## config.mk

```make
export PLATFORM = asap7
export DESIGN_NAME = lane_rr_arbiter
export DESIGN_NICKNAME = d
export VERILOG_FILES = /design/src/rtl/lane_rr_arbiter.sv
export SDC_FILE = /design/constraint.sdc
export NUM_CORES = 1
export LEC_CHECK = 0
export BUFFER_PORTS_ARGS = -buffer_cell BUFx2_ASAP7_75t_R
export CAP_MARGIN = 40
export CORE_MARGIN = 1
export CORE_UTILIZATION = 45
export CORNER = TC
export CTS_BUF_LIST = BUFx16f_ASAP7_75t_R
export DETAILED_ROUTE_END_ITERATION = 12
export PLACE_DENSITY_LB_ADDON = 0.25
export SLEW_MARGIN = 20
export SYNTH_ARGS = -nofsm -noshare
export SYNTH_HDL_FRONTEND = slang
export SYNTH_SLANG_ARGS = --single-unit
```

## constraint.sdc

```tcl
# times in ps, capacitances in fF
create_clock -name clk -period 290 [get_ports clk]
set_input_delay 58 -clock clk [delete_from_list [all_inputs] [get_ports clk]]
set_output_delay 58 -clock clk [all_outputs]
set_load 3 [all_outputs]
```

## src/rtl/lane_rr_arbiter.sv

```systemverilog
// lane_rr_arbiter: packet-locked round-robin arbiter sharing one packed lane
// bus among NREQ requesters, with a single registered valid/ready output stage.
module lane_rr_arbiter #(
    parameter int NREQ     = 4,
    parameter int W        = 12,
    parameter int HOLD_MAX = 8
) (
    input  logic                                   clk,
    input  logic                                   rst_n,
    input  logic [NREQ-1:0]                        req_valid,
    input  logic [NREQ*W-1:0]                      req_data,
    input  logic [NREQ-1:0]                        req_last,
    output logic [NREQ-1:0]                        req_ready,
    output logic                                   out_valid,
    output logic [W-1:0]                           out_data,
    output logic [((NREQ > 1) ? $clog2(NREQ) : 1)-1:0] out_src,
    output logic                                   out_last,
    input  logic                                   out_ready,
    output logic                                   busy
);

    localparam int SRC_W = (NREQ > 1) ? $clog2(NREQ) : 1;
    localparam int CNT_W = 8;
    localparam logic [CNT_W-1:0] CNT_LIMIT = CNT_W'(HOLD_MAX - 1);
    localparam logic [SRC_W-1:0] LAST_IDX  = SRC_W'(NREQ - 1);

    typedef enum logic {
        IDLE  = 1'b0,
        GRANT = 1'b1
    } state_t;

    state_t             state_q, state_d;
    logic [SRC_W-1:0]   ptr_q, ptr_d;
    logic [SRC_W-1:0]   gnt_q, gnt_d;
    logic [CNT_W-1:0]   cnt_q, cnt_d;
    logic               ov_q, ov_d;
    logic [W-1:0]       od_q, od_d;
    logic [SRC_W-1:0]   os_q, os_d;
    logic               ol_q, ol_d;

    logic [W-1:0]       lane_data [NREQ];
    logic [SRC_W-1:0]   cand;
    logic [SRC_W-1:0]   win_idx;
    logic               win_found;
    logic               accept;
    logic               end_pkt;

    // Unpack the flattened request bus into one lane word per requester.
    for (genvar g = 0; g < NREQ; g++) begin : g_unpack
        assign lane_data[g] = req_data[g*W +: W];
    end

    // Rotating priority scan: first valid requester starting at ptr.
    always_comb begin
        win_found = 1'b0;
        win_idx   = '0;
        cand      = '0;
        for (int i = 0; i < NREQ; i++) begin
            cand = SRC_W'((int'(ptr_q) + i) % NREQ);
            if (!win_found && req_valid[cand]) begin
                win_found = 1'b1;
                win_idx   = cand;
            end
        end
    end

    // Handshake outputs: only the granted lane may be ready, gated by output space.
    always_comb begin
        req_ready = '0;
        if (state_q == GRANT) begin
            req_ready[gnt_q] = !ov_q || out_ready;
        end
    end

    assign accept  = (state_q == GRANT) && req_valid[gnt_q] && req_ready[gnt_q];
    // A grant ends on the packet's last beat or when the hold budget runs out.
    assign end_pkt = accept && (req_last[gnt_q] || (cnt_q == CNT_LIMIT));
    assign busy    = (state_q != IDLE) || ov_q;

    // Next-state and output-register update logic.
    always_comb begin
        state_d = state_q;
        ptr_d   = ptr_q;
        gnt_d   = gnt_q;
        cnt_d   = cnt_q;
        ov_d    = ov_q;
        od_d    = od_q;
        os_d    = os_q;
        ol_d    = ol_q;

        case (state_q)
            IDLE: begin
                if (win_found) begin
                    gnt_d   = win_idx;
                    cnt_d   = '0;
                    state_d = GRANT;
                end
            end
            GRANT: begin
                if (end_pkt) begin
                    ptr_d   = (gnt_q == LAST_IDX) ? '0 : gnt_q + SRC_W'(1);
                    state_d = IDLE;
                end
            end
            default: state_d = IDLE;
        endcase

        // A new beat overwrites the output register; consume-and-accept in
        // the same cycle keeps the stream running without a bubble.
        if (accept) begin
            od_d  = lane_data[gnt_q];
            os_d  = gnt_q;
            ov_d  = 1'b1;
            ol_d  = end_pkt;
            cnt_d = cnt_q + CNT_W'(1);
        end else if (ov_q && out_ready) begin
            ov_d = 1'b0;
        end
    end

    // State and output registers, cleared asynchronously so an in-flight beat is dropped.
    always_ff @(posedge clk or negedge rst_n) begin
        if (!rst_n) begin
            state_q <= IDLE;
            ptr_q   <= '0;
            gnt_q   <= '0;
            cnt_q   <= '0;
            ov_q    <= 1'b0;
            od_q    <= '0;
            os_q    <= '0;
            ol_q    <= 1'b0;
        end else begin
            state_q <= state_d;
            ptr_q   <= ptr_d;
            gnt_q   <= gnt_d;
            cnt_q   <= cnt_d;
            ov_q    <= ov_d;
            od_q    <= od_d;
            os_q    <= os_d;
            ol_q    <= ol_d;
        end
    end

    assign out_valid = ov_q;
    assign out_data  = od_q;
    assign out_src   = os_q;
    assign out_last  = ol_q;

endmodule

```

Word level (Yosys, flattened, before mapping)
Cells that the tools add are included.

cells by class
  add/sub/neg operators = 5
  div/mod/pow operators = 0
  shift-type cells = 0
  order comparisons = 7
  mux-type cells = 37
  reductions and logical operators = 20
  bitwise logic cells = 3
  equal/unequal tests = 3
  $mul = 0

operator list
  cell                                                                number
  binary-select mux 12 bit (select 2 bit)                             1
  two-way mux 12 bit                                                  2
  two-way mux 8 bit                                                   3
  two-way mux 1 bit                                                   16
  less-than comparator 2 x 3 -> 1 bit (second input constant)         5
  binary-select mux 1 bit (select 2 bit)                              7
  two-way mux 2 bit                                                   5
  adder 8 x 1 -> 8 bit (second input constant)                        1
  equality test 8 x 3 -> 1 bit (second input constant)                1
  logical AND 1 bit                                                   8
  AND reduction 2 bit                                                 3
  adder 2 x 1 -> 2 bit (second input constant)                        2
  adder 2 bit (second input constant)                                 2
  bitwise AND 4 bit                                                   1
  logical NOT 1 bit                                                   4
  two-way mux 4 bit                                                   1
  nonzero test 2 bit                                                  2
  greater-or-equal comparator 3 bit (second input constant)           1
  logical OR 1 bit                                                    3
  NOT 2 -> 3 bit                                                      1
  demux 1 bit (select 2 bit)                                          1
  equality test 2 bit (second input constant)                         1
  greater-or-equal comparator 2 x 1 -> 1 bit (second input constant)  1
  inequality test 2 x 1 -> 1 bit (second input constant)              1
  2 further kinds                                                     2

word-level totals
  bits in latches = 0
  output and inout port bits = 21
  bits of input ports = 59
  bits in registers = 29
  bits in read-only memories = 0
  memories kept = 0
  memory bits (writable) = 0

Logic depth before layout (Yosys ltp)
Gate-level depths: netlist of the first run.

  word-level depth = 15
  mapped depth = 7

Worst setup path before layout of the first run
No wires, ideal clock.

  kind = reg2reg
  start point = register gnt_q[0]
  end point = register od_q[10] (netlist: out_data[10])
  arrival = 264.0 ps
  data required time = 281.4 ps
  setup slack = 17.4 ps
  cell stages (with the launch flop) = 8
  library setup time = 8.6 ps
  cell sequence = DFFASRHQNx1 > BUFx6f > AND2x4 > AOI211x1 > NOR3x1 > BUFx6f > OA211x2 > AO21x1

on the way
  longest elaborated chain between the ends = 9
  elaborated cells between the ends (all ways) = 17

RTL lines
  what                                                                                                                            RTL line  source
  start, declared                                                                                                                 34        logic [SRC_W-1:0] gnt_q, gnt_d;
  start signal, assigned                                                                                                          135       gnt_q <= gnt_d;
  less-than comparator 2 x 3 -> 1 bit (implied by the code) / greater-or-equal comparator 2 x 1 -> 1 bit (equally long branches)  71        req_ready[gnt_q] = !ov_q || out_ready;
  logical AND 1 bit (implied by the code)                                                                                         71
  two-way mux 1 bit (implied by the code)                                                                                         71
  demux 1 bit (select 2 bit)                                                                                                      71
  bitwise AND 4 bit (no source line)                                                                                              n/a
  two-way mux 4 bit                                                                                                               70        if (state_q == GRANT) begin
  binary-select mux 1 bit (select 2 bit)                                                                                          75        assign accept = (state_q == GRANT) && req_valid[gnt_q] && req_ready[gnt_q];
  two-way mux 1 bit (implied by the code)                                                                                         75
  logical AND 1 bit                                                                                                               75
  end signal, assigned                                                                                                            129       od_q <= '0;
  end signal, assigned                                                                                                            138       od_q <= od_d;
  end, declared                                                                                                                   37        logic [W-1:0] od_q, od_d;

Parallel ways exist; a longest one is shown, timed or not. The select of a mux whose other input is x is not followed.
A chain may end at the register's enable or synchronous reset.

Final worst setup path of the first run
  start point = register ov_q (netlist: out_valid)
  end point = output req_ready[3]

on the way
  longest elaborated chain between the ends = 4

RTL lines
  what                                RTL line  source
  start, declared                     36        logic ov_q, ov_d;
  start signal, assigned              137       ov_q <= ov_d;
  logical NOT 1 bit                   71
  logical OR 1 bit                    71
  bitwise AND 4 bit (no source line)  n/a
  two-way mux 4 bit                   70
  end, declared                       13        output logic [NREQ-1:0] req_ready,

No other way between the ends.

==> reports/results.ini, run 1 <==
[global_routing]
grt_pass1_wl_um = 1106
grt_max_degree = 30
globalRouteOverflowTotal = 0
grt_util_all_layers_pct = 8.522
grt_pass1_vias = 2628

[route]
antenna_left = 0
viasPerCell = 6.153
drtIter0Drc = 39
vias = 2609
drc_errors = 0
wl_um = 685
firstDrtPassIters = 3
drt-wirelength-per-cell_um = 1.616

[setup_path]
path_max_fanout = 5
crit_chain = NOR2x1 > OR2x2 > OR3x1 > INVx1 > BUFx2
start_kind = flop
crit_slowest_cell = DFFASRHQNx1
cpLargestDelayFamily = simple AND/OR/NAND/NOR gates
crit_required_ps = 232
cp-end-kind = primary output
crit_type = reg2out
cp_num_buf_inv = 2
crit_arrival_ps = 224
max_stage_delay_ps = 66

[clocking]
clk_latency_ps = 39
cts_buffers = 5
clkTransAtPathRegs_ps = 9
cts_hold_buffers = 0
cts-root-buf = BUFx16f
cts_tree = done
htree_levels = 2
cts_buffer_depth = 2
cts_num_sinks = 29

[timing]
fin_crit_sh_pct = 97.10
grt_setup_unrepaired = no
fin_crit_ps = 281.6
slew_viol_final = 0
fin_skew_ps = 1.993
hold_violations = 0
slew-limit-headroom_pct = 58.66
setup_tns_ps = 0
worst_pin_slew_ps = 132.3
setup_viol_count_final = 0
fin_hold_ws_ps = 37.60
fmax_mhz = 3551

[logic_synthesis]
ys_types = 30
synth_compound_area_share_pct = 28.77
synth_adder_area_share_pct = 0
yosys.area_share.simple_pct = 24.33
synthCells = 245
syn-mean-instance-area_um2 = 0.1221
synthArstFlopShare_pct = 100.0
synth_comb_area_leader = compound AO/OA/AOI/OAI gates
synth_xor_area_share_pct = 0.5363
ys_ff_latch = 29
synth_top_flop_cell = DFFASRHQNx1
synth_seq_area_share_pct = 36.76
yosys_warnings = 1
syn_area_um2 = 29.90

[die]
row_count = 29
die_w_um = 10.15
core_um2 = 63.42
ioPinCount = 80
start_util_pct = 47.15
die_y_um = 10.15
die_area_um2 = 103.0

[final_layout]
drive_above_1_share_pct = 48.36
final_util_pct = 64.62
area_growth_pct = 37.05
fin_nets = 424
final_common_cell = BUFx2
design_area_um2 = 40.98
final_cell_mix = BUFx2, AO21x1, INVx1
diodes = 0

[status]
outcome = finished, final reports clean

[worst_hold_path]
min-delay-path-class = in2async

[power_and_ir_drop]
vdd_ir_drop_max_v = 0.006889
finalPower_uw = 995.7
total_leakage_power_nw = 30.94
pwr_density_cell_nw_per_um2 = 24300

[placed_design]
portBuffers = 79
dpl_cell_area_um2 = 38.81
place_congestion = 0.5551
dpl.hpwl_um = 535.3

[run]
maxCapViolations = 0

[power by group]
part	internal, mW	switching, mW	leakage [nW]
Combinational	0.313	0.295	23.3
Clock	0.121	0.0546	2.71
Sequential	0.184	0.0274	4.90
[area by class of cell]
| cell class | instances | area, um2 |
|---|---|---|
| Tie cell | 29 | 1.268 |
| Clock buffer | 5 | 1.604 |
| Clock inverter | 3 | 0.1750 |
| Inverter | 36 | 1.604 |
| Fill cell | 361 | 22.44 |
| Timing Repair Buffer | 99 | 7.596 |
| Sequential cell | 29 | 10.99 |
| Tap cell | 58 | 1.691 |
| Multi-Input combinational cell | 165 | 16.05 |
[flip-flops by register name, indices dropped and copies added, names as in the netlist]
name and count:
ptr_q 2, cnt_q 8, out_last 1, out_data 12
out_valid 1, gnt_q 2, out_src 2, state_q 1
[Yosys cell counts (5+ instances only)]
cell	n	area, um2
NOR2x1	5	0.4374
BUFx2	8	0.5832
INVx1	35	1.531
OR3x1	6	0.5249
DFFASRHQNx1	29	10.99
AO21x1	48	4.199
OA211x2	16	1.866
OA21x2	7	0.7144
OR2x2	16	1.400
AND3x1	8	0.6998
NAND2x1	10	0.8748
AND2x2	26	2.274
[stage by stage]
stage | setup slack (ps) | std cells
final | 8.399 | 424
after global routing | 1.115 | 424
after CTS | 0.2900 | 421
after detailed placement | -1.279 | 412
after global placement | 6.879 | 412
after floorplan | 17.42 | 273
[worst register-to-register path, delay by kind of cell, from the launching register on]
kind | cells | stage delay [ps]
AOI/OAI and AO/OA | 3 | 96
buffers and inverters | 3 | 81
DFF | 1 | 63
and+or+nand+nor | 2 | 31
[timing repair]
action                     4_1_cts  5_1_grt
resized for setup                1        1
setup buffers                    1        3
setup endpoints to repair        2        3
pin swaps                        0        3
[per-layer routing]
layer	track usage, %	wire length [um]	vias up
M7	0	0	-
M6	0	0	0
M5	5.452	63	0
M4	3.041	62	58
M3	17.21	322	157
M2	16.17	237	1353
M1	-	-	1041
[final timing paths]
check                             startpoint  slack, ps  cells after the start            to
worst min register to register  out_data[11]         70                      2  out_data[11]
max in group asynchronous              rst_n        221                      1  out_data[11]
worst min-delay path                   rst_n         38                      1   out_data[2]
worst max register to register      gnt_q[0]         11                      8   out_data[7]
min in group clk                out_data[11]         70                      2  out_data[11]
worst max-delay path               out_valid          8                      5  req_ready[3]
[kinds of logic (layout without fill, tap and decap cells)]
kind of cell	Yosys count	count (layout)
AO/OA/AOI/OAI	84	84
AND/OR/NAND/NOR	80	80
buffers and inverters	50	143
flip-flops	29	29
other	1	29
XOR/XNOR	1	1
(Power assumes the default switching activity.)
==> run 2, diff against run 1 <==
--- a/config.mk
+++ b/config.mk
@@ -8,10 +8,11 @@
 export BUFFER_PORTS_ARGS = -buffer_cell BUFx2_ASAP7_75t_R
 export CAP_MARGIN = 40
 export CORE_MARGIN = 1
-export CORE_UTILIZATION = 45
+export CORE_UTILIZATION = 30
 export CORNER = TC
 export CTS_BUF_LIST = BUFx16f_ASAP7_75t_R
 export DETAILED_ROUTE_END_ITERATION = 12
+export MAX_ROUTING_LAYER = M5
 export PLACE_DENSITY_LB_ADDON = 0.25
 export SLEW_MARGIN = 20
 export SYNTH_ARGS = -nofsm -noshare
==> reports/results.ini, run 2 (same netlist as run 1, synthesis figures left out) <==
[route]
drtIter0Drc = 34
drc_errors = 0
vias = 2608
viasPerCell = 6.009
drt-wirelength-per-cell_um = 1.680
firstDrtPassIters = 3
wl_um = 729
antenna_left = 0

[clocking]
clk_latency_ps = 40
clkTransAtPathRegs_ps = 9
cts_buffers = 5
cts-root-buf = BUFx16f
cts_resized = 0
cts_tree = done
cts_num_sinks = 29
cts_buffer_depth = 2
cts_hold_buffers = 0
htree_levels = 2
postCtsSetupBuffers = 3

[final_layout]
multi_input_area_um2 = 16.04
final_util_pct = 42.57
seq_area_um2 = 10.99
drive_above_1_share_pct = 47.79
area_growth_pct = 37.49
diodes = 0
nFillCells = 543
final_common_cell = BUFx2
layout.cells.non_filler = 434
final_cell_mix = BUFx2, AO21x1, INVx1
fin_nets = 420
largest_register_ffs = 12

[timing]
slew_viol_final = 0
hold_violations = 0
setup_viol_count_final = 0
fin_crit_sh_pct = 97.55
fmax_mhz = 3535
setup_tns_ps = 0
grt_setup_unrepaired = no
worst_pin_slew_ps = 137.5
fin_skew_ps = 2.179
fin_crit_ps = 282.9
slew-limit-headroom_pct = 57.04

[setup_path]
path_max_fanout = 5
crit_chain = NOR2x1 > OR2x2 > OR3x1 > INVx1 > BUFx2
rr_worst_depth = 7
r2r_setup_slack_ps = 13
crit_slowest_cell = DFFASRHQNx1
crit_arrival_ps = 225
cp-end-kind = primary output
crit_required_ps = 232
start_kind = flop
crit_type = reg2out
r2r-end = cnt_q[7]
regToRegStartpoint = gnt_q[0]
startpoint = out_valid
cp_num_buf_inv = 2
cpLargestDelayFamily = simple AND/OR/NAND/NOR gates
max_stage_delay_ps = 61

[die]
core_um2 = 96.58
die_w_um = 11.98
row_count = 36
die_area_um2 = 143.6
start_util_pct = 30.96
ioPinCount = 80
die_y_um = 11.98

[global_routing]
grt_pass1_vias = 2596
grt_pass1_wl_um = 1191
grt_util_all_layers_pct = 8.166
globalRouteOverflowTotal = 0
grt_max_degree = 30

[power_and_ir_drop]
vdd_ir_drop_max_v = 0.006600
pwr_density_cell_nw_per_um2 = 24080
total_leakage_power_nw = 30.69

[worst_hold_path]
min-delay-path-class = in2async

[placed_design]
portBuffers = 79
place_congestion = 0.5524
dp_cells = 423
dpl.hpwl_um = 564.9

[status]
outcome = finished, final reports clean

[run]
maxCapViolations = 0

run 2: cell count changes in the layout (fill, tap and decap cells not counted), sizes merged:
cell  before  now
BUF      104  100
run 2: cell type report:
class	instances	share of cell area [%]
multi-input cells	165	39.01
flip-flops and latches	29	26.74
repair buffers	95	17.84
well taps	72	5.106
clock buffers	5	3.901
inverters	36	3.901
tie cells	29	3.085
clock inverters	3	0.4255
run 2: routing by layer:
layer	up-vias	routed length, um	global-route usage (%)	part of all wire [%]
M1	1033	-	-	-
M2	1376	285	13.82	39
M3	138	336	11.84	46
M4	61	57	2.064	7.8
M5	0	50	3.143	6.9
M6	0	0	-	0
M7	-	0	-	0
run 2: power breakdown:
group,internal (mW),switching [mW],leakage [nW]
logic,0.307,0.297,23.1
clock network,0.121,0.0544,2.71
registers,0.184,0.0266,4.90
total,0.612,0.378,30.7
run 2: worst max-delay path by stage:
stage,slack [ps],to,depth (start not counted)
finish,7,req_ready[3],5
global route,1,req_ready[3],5
CTS,7,req_ready[3],5
detailed placement,-2,cnt_q[7],6
global placement,5,cnt_q[7],6
floorplan,17,out_data[10],7
run 2: worst register-to-register path, stage by stage (launching register included):
cell and delay [ps]:
DFFASRHQNx1 58, BUFx3 28, NAND2x1 10, OA211x2 43, OR3x1 53, BUFx6f 34
NOR2x1 13, AO21x1 19
run 2: per-stage QoR:
step / hold slack [ps] / cell area [um2] / total power [mW] / worst slack [ps]
finish: 39.96 / 41.12 / 0.9899 / 7.118
global route: 43.48 / 41.12 / 1.032 / 1.010
CTS: 41.75 / 41.12 / 0.9975 / 7.486
detailed placement: 69.80 / 39.07 / 0.8095 / -1.883
global placement: 69.72 / 39.07 / 0.8064 / 5.497
floorplan: 36.84 / 31.13 / 0.6934 / 17.42
